### config.mk
export PLATFORM = asap7
export DESIGN_NAME = wishbone_arbiter
export DESIGN_NICKNAME = d
export VERILOG_FILES = /design/src/rtl/wishbone_arbiter.sv
export SDC_FILE = /design/constraint.sdc
export NUM_CORES = 1
export LEC_CHECK = 0
export CORE_AREA = 1 1 9.9 10.1
export CORNER = BC
export DETAILED_ROUTE_END_ITERATION = 10
export DIE_AREA = 0 0 10.9 11.1
export DONT_BUFFER_PORTS = 1
export PLACE_DENSITY_LB_ADDON = 0.12
export SLEW_MARGIN = 40
export SYNTH_ARGS = -nofsm -noshare
export SYNTH_HDL_FRONTEND = slang
export SYNTH_SLANG_ARGS = --single-unit
### constraint.sdc
# times in ps, capacitances in fF
create_clock -name clock -period 180 [get_ports clock]
set_clock_uncertainty 10 [all_clocks]
set_input_delay 18 -clock clock [delete_from_list [all_inputs] [get_ports clock]]
set_output_delay 18 -clock clock [all_outputs]
set_load 2 [all_outputs]
### src/rtl/wishbone_arbiter.sv
// Two-master / one-slave Wishbone classic arbiter: round-robin grant held for the
// owner's whole CYC, combinational forwarding, and an ACK watchdog that answers with ERR.
module wishbone_arbiter #(
  parameter int DATA_SIZE = 32,
  parameter int TIMEOUT   = 255
) (
  input  logic                   clock,
  input  logic                   reset,
  input  logic                   m0_CYC_I,
  input  logic                   m0_STB_I,
  input  logic                   m0_WE_I,
  input  logic [DATA_SIZE/8-1:0] m0_SEL_I,
  input  logic [DATA_SIZE-1:0]   m0_ADR_I,
  input  logic [DATA_SIZE-1:0]   m0_DAT_I,
  output logic [DATA_SIZE-1:0]   m0_DAT_O,
  output logic                   m0_ACK_O,
  output logic                   m0_ERR_O,
  input  logic                   m1_CYC_I,
  input  logic                   m1_STB_I,
  input  logic                   m1_WE_I,
  input  logic [DATA_SIZE/8-1:0] m1_SEL_I,
  input  logic [DATA_SIZE-1:0]   m1_ADR_I,
  input  logic [DATA_SIZE-1:0]   m1_DAT_I,
  output logic [DATA_SIZE-1:0]   m1_DAT_O,
  output logic                   m1_ACK_O,
  output logic                   m1_ERR_O,
  output logic                   s_CYC_O,
  output logic                   s_STB_O,
  output logic                   s_WE_O,
  output logic [DATA_SIZE/8-1:0] s_SEL_O,
  output logic [DATA_SIZE-1:0]   s_ADR_O,
  output logic [DATA_SIZE-1:0]   s_DAT_O,
  input  logic [DATA_SIZE-1:0]   s_DAT_I,
  input  logic                   s_ACK_I,
  output logic [1:0]             grant,
  output logic [1:0]             fsm_state
);

  // Handshake: a beat completes on the edge where STB and ACK (or ERR) are both high;
  // the owner keeps the bus for as long as its CYC stays high.
  typedef enum logic [1:0] {IDLE = 2'd0, OWN0 = 2'd1, OWN1 = 2'd2} state_t;

  localparam int SW = DATA_SIZE / 8;
  localparam int CW = (TIMEOUT > 0) ? $clog2(TIMEOUT + 1) : 1;

  state_t          state, state_next;
  logic            last_owner;
  logic [CW-1:0]   cnt;
  logic            timed_out;
  logic            owned, timeout_hit, ack_ok;
  logic            own_cyc, own_stb, own_we;
  logic [SW-1:0]   own_sel;
  logic [DATA_SIZE-1:0] own_adr, own_dat;

  always_comb begin
    own_cyc = 1'b0;
    own_stb = 1'b0;
    own_we  = 1'b0;
    own_sel = '0;
    own_adr = '0;
    own_dat = '0;
    case (state)
      OWN0: begin
        own_cyc = m0_CYC_I; own_stb = m0_STB_I; own_we = m0_WE_I;
        own_sel = m0_SEL_I; own_adr = m0_ADR_I; own_dat = m0_DAT_I;
      end
      OWN1: begin
        own_cyc = m1_CYC_I; own_stb = m1_STB_I; own_we = m1_WE_I;
        own_sel = m1_SEL_I; own_adr = m1_ADR_I; own_dat = m1_DAT_I;
      end
      default: ;
    endcase
  end

  assign owned       = (state != IDLE);
  // ACK in the same cycle as the limit wins, so no ERR is raised then.
  assign timeout_hit = (TIMEOUT > 0) && owned && own_stb && !s_ACK_I && !timed_out &&
                       (cnt == CW'(TIMEOUT));
  assign ack_ok      = owned && s_ACK_I && !timed_out;

  assign s_CYC_O  = own_cyc && !timed_out;
  assign s_STB_O  = own_stb && !timed_out;
  assign s_WE_O   = own_we;
  assign s_SEL_O  = own_sel;
  assign s_ADR_O  = own_adr;
  assign s_DAT_O  = own_dat;
  assign m0_DAT_O = s_DAT_I;
  assign m1_DAT_O = s_DAT_I;
  assign m0_ACK_O = ack_ok && (state == OWN0);
  assign m1_ACK_O = ack_ok && (state == OWN1);
  assign m0_ERR_O = timeout_hit && (state == OWN0);
  assign m1_ERR_O = timeout_hit && (state == OWN1);
  assign grant     = {state == OWN1, state == OWN0};
  assign fsm_state = state;

  always_comb begin
    state_next = state;
    case (state)
      IDLE: begin
        if (m0_CYC_I && m1_CYC_I) state_next = last_owner ? OWN0 : OWN1;
        else if (m0_CYC_I)        state_next = OWN0;
        else if (m1_CYC_I)        state_next = OWN1;
      end
      OWN0, OWN1: if (!own_cyc) state_next = IDLE;
      default: state_next = IDLE;
    endcase
  end

  always_ff @(posedge clock or negedge reset) begin
    if (!reset) begin
      state      <= IDLE;
      last_owner <= 1'b1;
      cnt        <= '0;
      timed_out  <= 1'b0;
    end else begin
      state <= state_next;
      if (!owned || !own_cyc) begin
        cnt       <= '0;
        timed_out <= 1'b0;
        if (owned) last_owner <= (state == OWN1);
      end else begin
        if (timeout_hit) timed_out <= 1'b1;
        // Counter saturates at TIMEOUT; it is frozen once timed_out is set.
        if (s_ACK_I || !own_stb) cnt <= '0;
        else if ((TIMEOUT > 0) && !timed_out && (cnt != CW'(TIMEOUT))) cnt <= cnt + CW'(1);
      end
    end
  end

endmodule

# Word level (Yosys, flattened, before mapping)
# Index checks and enable logic that the tools add are counted.
totals:
  ff_bits: 12
op_classes:
  n_addsub: 1
  eq_ne: 6
  mux: 17
  n_reduce_logical: 28
op_table:
  columns: ["cell", "count"]
  rows:
  - ["case mux 32 bit (2 select lines)", 2]
  - ["two-way mux 8 bit", 3]
  - ["logical AND 1 bit", 14]
  - ["two-way mux 2 bit", 5]
  - ["adder 8 x 1 -> 8 bit, second input constant", 1]
  - ["equality test 8 bit, second input constant", 1]
  - ["inequality test 8 bit, second input constant", 1]
  - ["case mux 4 bit (2 select lines)", 1]
  - ["case mux 1 bit (2 select lines)", 3]
  - ["logical NOT 1 bit", 5]
  - ["inequality test 4 bit, second input constant", 1]
  - ["case mux 2 bit (2 select lines)", 1]
  - ["AND reduction 2 bit", 2]
  - ["nonzero test 2 bit", 2]
  - ["nonzero test 3 bit", 1]
  - ["equality test 2 x 1 -> 1 bit, second input constant", 1]
  - ["equality test 2 bit, second input constant", 1]
  - ["logical NOT 2 bit", 1]
  - ["logical OR 1 bit", 2]
  - ["two-way mux 1 bit", 2]
  - ["inequality test 2 bit, second input constant", 1]
  - ["OR reduction 2 bit", 1]

# Depth between registers and ports, before layout
# Gate-level depths: netlist of run 1.
logic_depth:
  word_depth: 8
  mapped_depth: 5
  mapped_depth_nobuf: 4

# Worst setup path after synthesis of run 1
# OpenSTA, ideal clock, no wires.
synth_timing:
  kind: "register to output"
  start: "register cnt[0]"
  end: "output port m0_ERR_O"
  arrival_time_ps: 155.0
  setup_slack_ps: -3.0
  stages_incl_launch_ff: 5
  path_cell_list: "DFFASRHQNx1 -> OR4x2 -> OR4x2 -> AO21x2 -> NOR2x1"
synth_via:
  elab_chain_cells: 3
synth_rtl:
  columns: ["item", "line", "rtl"]
  rows:
  - ["start, declared", "48", "logic [CW-1:0] cnt;"]
  - ["start signal, assigned", "125", "else if ((TIMEOUT > 0) && !timed_out && (cnt != CW'(TIMEOUT))) cnt <= cnt + CW'(1);"]
  - ["equality test 8 bit", "78", "(cnt == CW'(TIMEOUT));"]
  - ["logical AND 1 bit", "77", "assign timeout_hit = (TIMEOUT > 0) && owned && own_stb && !s_ACK_I && !timed_out &&"]
  - ["logical AND 1 bit", "91", "assign m0_ERR_O = timeout_hit && (state == OWN0);"]
  - ["end, declared", "17", "output logic m0_ERR_O,"]
# No other way between the ends.

# Worst setup path after layout of run 1
layout_timing:
  start: "register state[1], in the netlist fsm_state[1]"
  end: "output port s_DAT_O[17]"
layout_via:
  elab_chain_cells: 2
  elab_cells_between_ends: 3
layout_rtl:
  columns: ["item", "line", "rtl"]
  rows:
  - ["start, declared", "46", "state_t state, state_next;"]
  - ["start signal, assigned", "116", "state <= state_next;"]
  - ["equality test 2 bit or equality test 2 x 1 -> 1 bit (tied branches)", "62", "case (state)"]
  - ["case mux 32 bit (2 select lines) (*)", "62", null]
  - ["end, declared", "32", "output logic [DATA_SIZE-1:0] s_DAT_O,"]
# Every way passes the cells marked *; elsewhere a longest branch is shown, timed or not.

==> results.md, run 1 <==
* Top Metal Used: M6
* Peak per-stage delay on the critical path at 44 ps
* Fin crit period at 205 ps
* Number of cell instances on the worst register-to-register path at 7
* Overall overflow remaining after global route at 0
* Clock network fraction of design power at 11.1%
* Fraction of the yosys area taken by sequential cells at 18.3%
* Pwr Total at 0.000747 W
* Final clock period utilization by the worst path at 114%
* Most numerous cell on the critical path: BUFx12f
* Total count of max-transition violations in the final report at 0
* Placement Rows at 33
* TritonCTS clock tree: done
* HP Class: in2async
* Deepest level of the CTS H-tree at 1
* Global-route wire length before repair at 1560 µm
* Termination of the worst setup path: s_DAT_O[17]
* Most frequent cells after synthesis: BUFx2, AO22x1, DFFASRHQNx1
* Fraction of power spent switching nets at 40.6%
* Share of power burned in combinational logic at 78.5%
* Synth-to-layout area growth at 34.6%
* Register bit count reported by yosys at 12
* Final Hold Slack at 0.479 ps
* Final hold violation count at 0
* Routed Wire Length at 1210 µm
* Chip Height at 11.1 µm
* Final setup viols at 84
* Area of the die at 121 µm²
* Mean number of vias per cell at 8.34
* Fraction of final layout cells with drive strength greater than 1 at 74.0%
* Cell at the root of the clock tree: BUFx2
* Area share of the largest cell type after synthesis at 37.0%
* Cell Chain, Critical Path: BUFx3 > INVx4 > AND2x6 > BUFx12f > BUFx12f > AO22x2
* Worst-path clk slew at 18 ps
* Mean post-synth cell area at 0.113 µm²
* Kind of capture point of the worst setup path: primary output
* Detailed Route Iter0 Violations at 43
* Number of different library cells in the post-synthesis netlist at 24
* Critical Path Source: fsm_state[1]
* Setup repair after global routing missed its margin: true
* Cell area after technology mapping at 24.8 µm²
* Detailed-routing wirelength on M2 at 376 µm
* Setup TNS at -1642 ps
* Switching power at 0.000303 W
* Seq pwr share at 10.4%
* Final HPWL DP at 903 µm
* Total inserted antenna cells at 0
* P_leak at 22.2 nW
* Post-route insts no fill at 297
* Dominant cell type by area after synthesis: AO22x1
* Smallest setup slack after layout at -25.3 ps
* Power per standard cell area at 22,400 nW/µm²
* FFs w/ async S/R, synth at 100%
* Most used flip-flop cell after synthesis: DFFASRHQNx1
* Via count of the first global-routing pass at 2,367
* Maximum Capacitance Violations at 0
* Remaining antenna violation count after routing at 0
* Worst r2r src: fsm_state[1]
* Wire length on M4 at 279 µm
* Number of sinks handled by clock tree synthesis at 12
* # port buffers at 0
* # DRC at 0
* Result of the run: finished with violations
* Total CTS buffers at 3
* Post-layout nets at 409
* Library cell with the highest instance count after synthesis: BUFx2
* Total iterations of the first detailed-routing run at 4
* Max clock buf depth at 2
* Worst r2r dst: cnt[6]
* Worst path arrival time at 177 ps
* Amount of wire on M3 after detailed routing at 408 µm
* Total routing resource utilization after global routing at 10.9%
* Average routed wire per standard cell at 4.06 µm
* Total via count after detailed routing at 2,476
* Minimum setup slack among reg-to-reg paths at -11 ps
* Worst slack, placed at 0.586 ps
* Largest net degree at the start of global routing at 15
* Count of placed standard cells including taps at 237
* Ys Warns at 1
* Initial cell density of the core at 31.4%
* Max Clock Freq at 4870 MHz
* Worst Tran Pin Value at 42.1 ps
* # IOs at 320
* Kind of launch point of the worst setup path: register
* Internal portion of total power at 0.000444 W
* Clk Latency, worst-skew pair at 30 ps
* Floorplan die width at 10.9 µm
* Data required, critical path at 152 ps
* Peak supply drop at 4.56 mV
* Cell count after synthesis at 219
* CP Max Fanout at 5
* Worst slew slack as a fraction of its limit at 86.8%
* Main area contributors after synthesis: AO22x1, BUFx2, DFFASRHQNx1
* Violations in the final reports: setup timing
* Classification of the worst setup path: reg2out
* Core area at 78.9 µm²
* Routability Congestion at 0.558
* Cell with the biggest individual delay on the critical path: DFFASRHQNx1
-- cells by family after synthesis --
group | count (synthesis) | synth area share (%)
AO/OA/AOI/OAI | 86 | 44.5
flip-flops | 12 | 18.3
AND/OR/NAND/NOR | 32 | 12.2
buffers and inverters | 88 | 24.8
other | 1 | 0.176
-- worst min-delay path by stage --
stage          startpoint           end  slack (ps)  cells after the start
2_1_floorplan       reset    last_owner         -18                      0
3_3_place_gp        reset    last_owner         -15                      0
3_5_place_dp        reset    last_owner         -15                      0
4_1_cts             reset        cnt[7]         0.7                      3
5_1_grt             reset  fsm_state[0]           1                      3
6_report            reset        cnt[7]         0.5                      3
-- layer usage --
metal  global-route usage, %  vias up
M1                         -      766
M2                      19.3     1204
M3                      16.1      292
M4                      13.1      151
M5                      5.35       63
M6                      2.40        0
M7                         0        -
-- power groups by stage --
stage          Clock [W]  Combinational (W)  Sequential [W]
2_1_floorplan          0           0.000284       0.0000810
3_3_place_gp           0           0.000289       0.0000809
3_5_place_dp           0           0.000289       0.0000811
4_1_cts        0.0000843           0.000526       0.0000776
5_1_grt        0.0000866           0.000606       0.0000780
6_report       0.0000826           0.000587       0.0000777
-- area by class of cell --
| type | count | area (µm²) |
|---|---|---|
| clock buffers | 4 | 0.394 |
| tie cells | 12 | 0.525 |
| repair buffers | 73 | 9.68 |
| flip-flops and latches | 12 | 4.55 |
| inverters | 10 | 0.510 |
| well taps | 66 | 1.92 |
| fillers | 362 | 45.5 |
| multi-input cells | 120 | 15.8 |
-- timing repair --
item,in CTS,in global routing
pin swaps,24,46
gates resized for setup,133,21
hold buffers,8,0
gates cloned,17,3
setup endpoints to repair,73,84
endpoints found under the hold margin,15,0
setup buffers,19,10
-- registers in the layout, indices dropped and copies added, names as in the netlist --
| signal | cells |
|---|---|
| cnt | 8 |
| fsm_state | 2 |
| last_owner | 1 |
| timed_out | 1 |
-- layout by cell type, fill, tap and decap left out, types with 3 or more instances in the layout --
| cell type | count |
|---|---|
| BUFx6f | 25 |
| AO22x2 | 70 |
| OA211x2 | 4 |
| INVx1 | 7 |
| DFFASRHQNx1 | 12 |
| AND2x4 | 5 |
| OR3x1 | 6 |
| OR4x1 | 3 |
| NAND2x1 | 4 |
| NOR2x1 | 3 |
| AND3x1 | 3 |
| OAI21x1 | 4 |
| BUFx2 | 11 |
| TIEHIx1 | 12 |
| BUFx12f | 11 |
| BUFx3 | 28 |
-- through the flow --
step           cell area, µm²  util [%]
2_1_floorplan            25.3         -
3_3_place_gp             23.3      29.5
3_5_place_dp             23.3      29.5
4_1_cts                  31.3      39.7
5_1_grt                  33.4      42.3
6_report                 33.4      42.3
-- critical path, delay by kind of cell (launching register included) --
family	cells	cell delay (ps)
DFF	1	44
AOI/OAI and AO/OA	1	22
and+or+nand+nor	1	20
buffers and inverters	4	54
No activity file was read; power rests on OpenSTA's default activity.
==> run 2, diff against run 1 <==
==> constraint.sdc (replaced) <==
# times in ps, capacitances in fF
create_clock -name clock -period 200 [get_ports clock]
set_clock_uncertainty 10 [all_clocks]
set_input_delay 20 -clock clock [delete_from_list [all_inputs] [get_ports clock]]
set_output_delay 20 -clock clock [all_outputs]
set_load 2 [all_outputs]
==> results.md, run 2 (synthesis gave the netlist of run 1 again) <==
* Result of the run: finished with violations
* Violations in the final reports: setup timing
* Final clock period utilization by the worst path at 104%
* Number of sinks handled by clock tree synthesis at 12
* Max Clock Freq at 4800 MHz
* Classification of the worst setup path: reg2out
* Worst-path clk slew at 16 ps
* Core area at 78.9 µm²
* Amount of wire on M3 after detailed routing at 369 µm
* Number of cell instances on the worst register-to-register path at 5
* Register with the highest flop count: cnt
* # port buffers at 0
* Placement Rows at 33
* Final HPWL DP at 930 µm
* Pwr Total at 0.000497 W
* Peak supply drop at 3.40 mV
* Total inserted antenna cells at 0
* Total via count after detailed routing at 2,273
* Initial cell density of the core at 31.4%
* HP Class: in2reg
* Power per standard cell area at 18,100 nW/µm²
* Average routed wire per standard cell at 4.65 µm
* Via count of the first global-routing pass at 2,002
* Fin crit period at 208 ps
* Wire length on M4 at 332 µm
* Mean number of vias per cell at 8.84
* Data required, critical path at 170 ps
* Total count of max-transition violations in the final report at 0
* Smallest setup slack after layout at -8.19 ps
* # DRC at 0
* Total iterations of the first detailed-routing run at 3
* Clk Latency, worst-skew pair at 30 ps
* Post-layout nets at 370
* Total routing resource utilization after global routing at 10.0%
* Post-route design area at 27.5 µm²
* Fraction of final layout cells with drive strength greater than 1 at 65.4%
* Deepest level of the CTS H-tree at 1
* Kind of launch point of the worst setup path: register
* Final setup viols at 35
* Detailed Route Iter0 Violations at 33
* Worst slew slack as a fraction of its limit at 86.4%
* Area of the die at 121 µm²
* Overall overflow remaining after global route at 0
* Most used cells in the layout excluding fill and tap cells: AO22x2, BUFx3, DFFASRHQNx1, TIEHIx1, BUFx2
* Routability Congestion at 0.574
* Floorplan die width at 10.9 µm
* Global-route wire length before repair at 1400 µm
* Worst Tran Pin Value at 43.7 ps
* TritonCTS clock tree: done
* CP Max Fanout at 3
* Most common cell after layout, fill and taps aside: AO22x2
* Chip Height at 11.1 µm
* Setup TNS at -72.3 ps
* Worst Hold Depth at 3
* Worst path arrival time at 178 ps
* P_leak at 15.7 nW
* Final hold violation count at 0
* # IOs at 320
* Setup repair after global routing missed its margin: true
* Largest net degree at the start of global routing at 74
* Cell at the root of the clock tree: BUFx2
* Maximum Capacitance Violations at 0
* Routed Wire Length at 1200 µm
* Detailed-routing wirelength on M2 at 359 µm
* Total CTS buffers at 3
* Largest register FFs at 8
* Kind of capture point of the worst setup path: primary output
* Max clock buf depth at 2
* Area post-placement at 22.4 µm²
* Synth-to-layout area growth at 10.9%
* Remaining antenna violation count after routing at 0
==> run 2: cell count changes in the layout (fill, tap and decap cells not counted), moves of 2 or more <==
cell,delta
BUFx6f,-18
BUFx3,-15
BUFx12f,-7
AO22x1,+6
AO22x2,-6
AND2x4,-2
INVx2,+2
==> run 2: final cells by class <==
| cell class | instances | area (µm²) |
|---|---|---|
| inverter | 10 | 0.496 |
| clock buffer | 3 | 0.219 |
| tie | 12 | 0.525 |
| fill | 361 | 51.4 |
| timing repair buffer | 36 | 4.52 |
| sequential | 12 | 4.55 |
| multi-input combinational | 118 | 15.3 |
| tap | 66 | 1.92 |
==> run 2: report_power, final <==
group	internal, W	switching, W	total, W
logic	0.000184	0.000193	0.000377
clock network	0.0000203	0.0000295	0.0000499
registers	0.0000644	0.00000608	0.0000705
==> run 2: repair_timing <==
| item | CTS | global route |
|---|---|---|
| pin swaps | 18 | 32 |
| gates cloned | 0 | 10 |
| hold buffers | 8 | 0 |
| endpoints found under the hold margin | 16 | 0 |
| resized for setup | 47 | 51 |
| setup buffers | 4 | 6 |
| setup endpoints to repair | 74 | 71 |
==> run 2: worst paths after layout <==
kind                             from           end  slack, ps
setup / recovery               cnt[0]      m0_ERR_O         -8
hold / removal               m0_CYC_I  fsm_state[1]          3
setup reg to reg               cnt[0]        cnt[6]          9
hold reg to reg            last_owner  fsm_state[0]         32
max in group asynchronous       reset    last_owner        148
min in group asynchronous       reset        cnt[5]          6
==> run 2: worst max-delay path, cell delays in order (launching register included) <==
cell and delay (ps):
DFFASRHQNx1 46, OR4x2 35, OR4x2 31, AO21x2 23, NOR2x1 13
==> run 2: metal layers <==
layer / GRT usage, % / up-vias / share of wire [%]
M7: 0 / - / 0
M6: 1.41 / 0 / 1.3
M5: 5.46 / 41 / 10
M4: 15.8 / 166 / 28
M3: 11.9 / 322 / 31
M2: 17.5 / 1059 / 30
M1: - / 685 / -
==> run 2: stage by stage <==
| stage | util (%) | std cells | setup WS [ps] | hold slack [ps] |
|---|---|---|---|---|
| 3_3_place_gp | 28.3 | 226 | 15.1 | -10.4 |
| 6_report | 34.9 | 257 | -8.19 | 3.09 |
| 5_1_grt | 34.9 | 257 | -12.2 | 2.82 |
| 2_1_floorplan | - | 230 | 15.0 | -15.8 |
| 3_5_place_dp | 28.3 | 226 | 12.0 | -10.8 |
| 4_1_cts | 30.9 | 241 | -9.76 | 2.64 |
==> run 3, diff against run 2 <==
--- a/config.mk
+++ b/config.mk
@@ -5,10 +5,11 @@
 export SDC_FILE = /design/constraint.sdc
 export NUM_CORES = 1
 export LEC_CHECK = 0
-export CORE_AREA = 1 1 9.9 10.1
+export ABC_AREA = 1
+export CORE_MARGIN = 3
+export CORE_UTILIZATION = 25
 export CORNER = BC
 export DETAILED_ROUTE_END_ITERATION = 10
-export DIE_AREA = 0 0 10.9 11.1
 export DONT_BUFFER_PORTS = 1
 export PLACE_DENSITY_LB_ADDON = 0.12
 export SLEW_MARGIN = 40
==> results.md, run 3 <==
* Result of the run: finished with violations
* Violations in the final reports: setup timing
* Most frequent cells after synthesis: BUFx2, AO22x1, NAND2x1
* Cell area after technology mapping at 28.2 µm²
* Area share of the largest cell type after synthesis at 32.1%
* Placement Rows at 38
* FFs w/ async S/R, synth at 100%
* Fin crit period at 208 ps
* Worst Tran Pin Value at 47.2 ps
* Area of the die at 276 µm²
* Register with the highest flop count: cnt
* Detailed Route Iter0 Violations at 36
* Routed Wire Length at 1410 µm
* Peak supply drop at 7.18 mV
* Total routing resource utilization after global routing at 5.75%
* Total inserted antenna cells at 0
* Most used flip-flop cell after synthesis: DFFASRHQNx1
* Pwr Total at 0.000932 W
* Smallest setup slack after layout at -8.32 ps
* Total CTS buffers at 3
* Routability Congestion at 0.513
* Setup repair after global routing missed its margin: true
* Post-route design area at 30.4 µm²
* Total count of max-transition violations in the final report at 0
* Number of sinks handled by clock tree synthesis at 12
* Largest register FFs at 8
* Average routed wire per standard cell at 4.74 µm
* Kind of capture point of the worst setup path: primary output
* Power per standard cell area at 30,600 nW/µm²
* Total via count after detailed routing at 2,226
* Max clock buf depth at 2
* Fraction of final layout cells with drive strength greater than 1 at 55.4%
* # IOs at 320
* Remaining antenna violation count after routing at 0
* Fraction of power spent switching nets at 49.6%
* Worst path arrival time at 178 ps
* Initial cell density of the core at 26.0%
* Mean number of vias per cell at 7.47
* Overall overflow remaining after global route at 0
* Final setup viols at 73
* Main area contributors after synthesis: AO22x1, BUFx2, DFFASRHQNx1
* Fraction of the yosys area taken by sequential cells at 16.1%
* Deepest level of the CTS H-tree at 1
* Most numerous cell on the critical path: BUFx3
* Global-route wire length before repair at 1880 µm
* # port buffers at 0
* Clock network fraction of design power at 8.2%
* Share of power burned in combinational logic at 83.1%
* Synth-to-layout area growth at 7.85%
* Library cell with the highest instance count after synthesis: BUFx2
* Final clock period utilization by the worst path at 104%
* Kind of launch point of the worst setup path: register
* Floorplan die width at 16.6 µm
* Peak per-stage delay on the critical path at 52 ps
* Max Clock Freq at 4800 MHz
* CP Max Fanout at 20
* Classification of the worst setup path: reg2out
* Worst slew slack as a fraction of its limit at 85.3%
* HP Class: in2reg
* Most common cell after layout, fill and taps aside: AO22x2
* Cell with the biggest individual delay on the critical path: DFFASRHQNx1
* Register bit count reported by yosys at 12
* Final HPWL DP at 1260 µm
* Worst slack, placed at 9.55 ps
* Cell at the root of the clock tree: BUFx2
* Via count of the first global-routing pass at 2,181
* Internal portion of total power at 0.000470 W
* Count of placed standard cells including taps at 270
* Final hold violation count at 0
* Total iterations of the first detailed-routing run at 2
* Area post-placement at 26.2 µm²
* Switching power at 0.000462 W
* Most used cells in the layout excluding fill and tap cells: AO22x2, BUFx3, NAND2x1, INVx1, NOR2x1
* Cell Chain, Critical Path: BUFx3 > NOR2x2 > BUFx3 > AND3x1
* Ys Warns at 1
* Number of different library cells in the post-synthesis netlist at 26
* Cell count after synthesis at 252
* Mean post-synth cell area at 0.112 µm²
* Data required, critical path at 170 ps
* Maximum Capacitance Violations at 0
* Chip Height at 16.6 µm
* Post-route insts no fill at 298
* Clk Latency, worst-skew pair at 32 ps
* # DRC at 0
* Fill count at 480
* TritonCTS clock tree: done
* Post-layout nets at 400
* Dominant cell type by area after synthesis: AO22x1
* Largest net degree at the start of global routing at 35
* Seq pwr share at 8.7%
* P_leak at 15.9 nW
* Worst-path clk slew at 19 ps
* Core area at 109 µm²
run 3: cell count changes after synthesis, moves of 2 or more:
cell     change
NAND2x1     +14
NOR2x1      +13
INVx1        +8
OR3x1        -6
AOI21x1      +5
NOR2x2       +3
OA211x2      -3
AND2x2       -2
INVx3        +2
NOR3x1       +2
NOR3x2       +2
OR2x2        -2
OR4x1        -2
OR4x2        -2
run 3: cell type report:
| cell class | count | area [µm²] | area share [%] |
|---|---|---|---|
| inverter | 19 | 0.904 | 2.97 |
| multi-input combinational | 141 | 18.2 | 59.7 |
| timing repair buffer | 34 | 3.69 | 12.1 |
| clock buffer | 4 | 0.394 | 1.29 |
| tap | 76 | 2.22 | 7.28 |
| sequential | 12 | 4.55 | 14.9 |
| tie | 12 | 0.525 | 1.72 |
run 3: metal layers:
metal / track usage [%] / up-vias / wire length, µm
M7: 0 / - / 0
M6: 0.557 / 2 / 13
M5: 5.81 / 46 / 254
M4: 6.62 / 166 / 296
M3: 8.12 / 248 / 456
M2: 8.57 / 1011 / 394
M1: - / 753 / -
run 3: power groups by stage:
stage / combinational [W] / clock [W] / sequential, W
2_1_floorplan: 0.000521 / 0 / 0.0000880
6_report: 0.000775 / 0.0000761 / 0.0000810
5_1_grt: 0.000820 / 0.0000810 / 0.0000818
3_3_place_gp: 0.000577 / 0 / 0.0000852
4_1_cts: 0.000757 / 0.0000779 / 0.0000808
3_5_place_dp: 0.000568 / 0 / 0.0000849
run 3: final timing paths:
| kind | startpoint | end | slack [ps] | cells after the start |
|---|---|---|---|---|
| hold reg to reg | cnt[7] | cnt[7] | 34 | 1 |
| hold / removal | s_ACK_I | cnt[6] | 1 | 5 |
| min in group asynchronous | reset | cnt[4] | 1 | 3 |
| setup / recovery | fsm_state[1] | m1_ACK_O | -8 | 4 |
| max in group asynchronous | reset | last_owner | 150 | 3 |
| setup reg to reg | fsm_state[0] | cnt[4] | 2 | 8 |
run 3: per-stage QoR:
step	utilization, %	setup TNS, ps	hold WS, ps
floorplan	-	0	-15.8
global placement	24.1	0	-8.06
detailed placement	24.1	0	-8.02
CTS	27.6	-483	0.451
global route	28.0	-1076	1.14
finish	28.0	-375	1.02
run 3: cell families after synthesis:
family | after synthesis | synth area share (%)
buffers and inverters | 98 | 23.6
DFF | 12 | 16.1
AOI/OAI and AO/OA | 88 | 39.8
and+or+nand+nor | 51 | 19.2
xor gates and xnor gates | 2 | 1.14
other | 1 | 0.155
run 3: critical path: cells and delay by family (launching register included):
kind	cells	cell delay [ps]
simple gates	2	41
flops	1	52
buf+inv	2	48
run 3: what timing repair did:
| action | in CTS | in global routing |
|---|---|---|
| cloned | 2 | 1 |
| setup endpoints to repair | 75 | 79 |
| setup buffers | 11 | 1 |
| hold endpoints to repair | 16 | 0 |
| hold buffers | 9 | 0 |
| pin swaps | 24 | 12 |
| gates resized for setup | 67 | 14 |
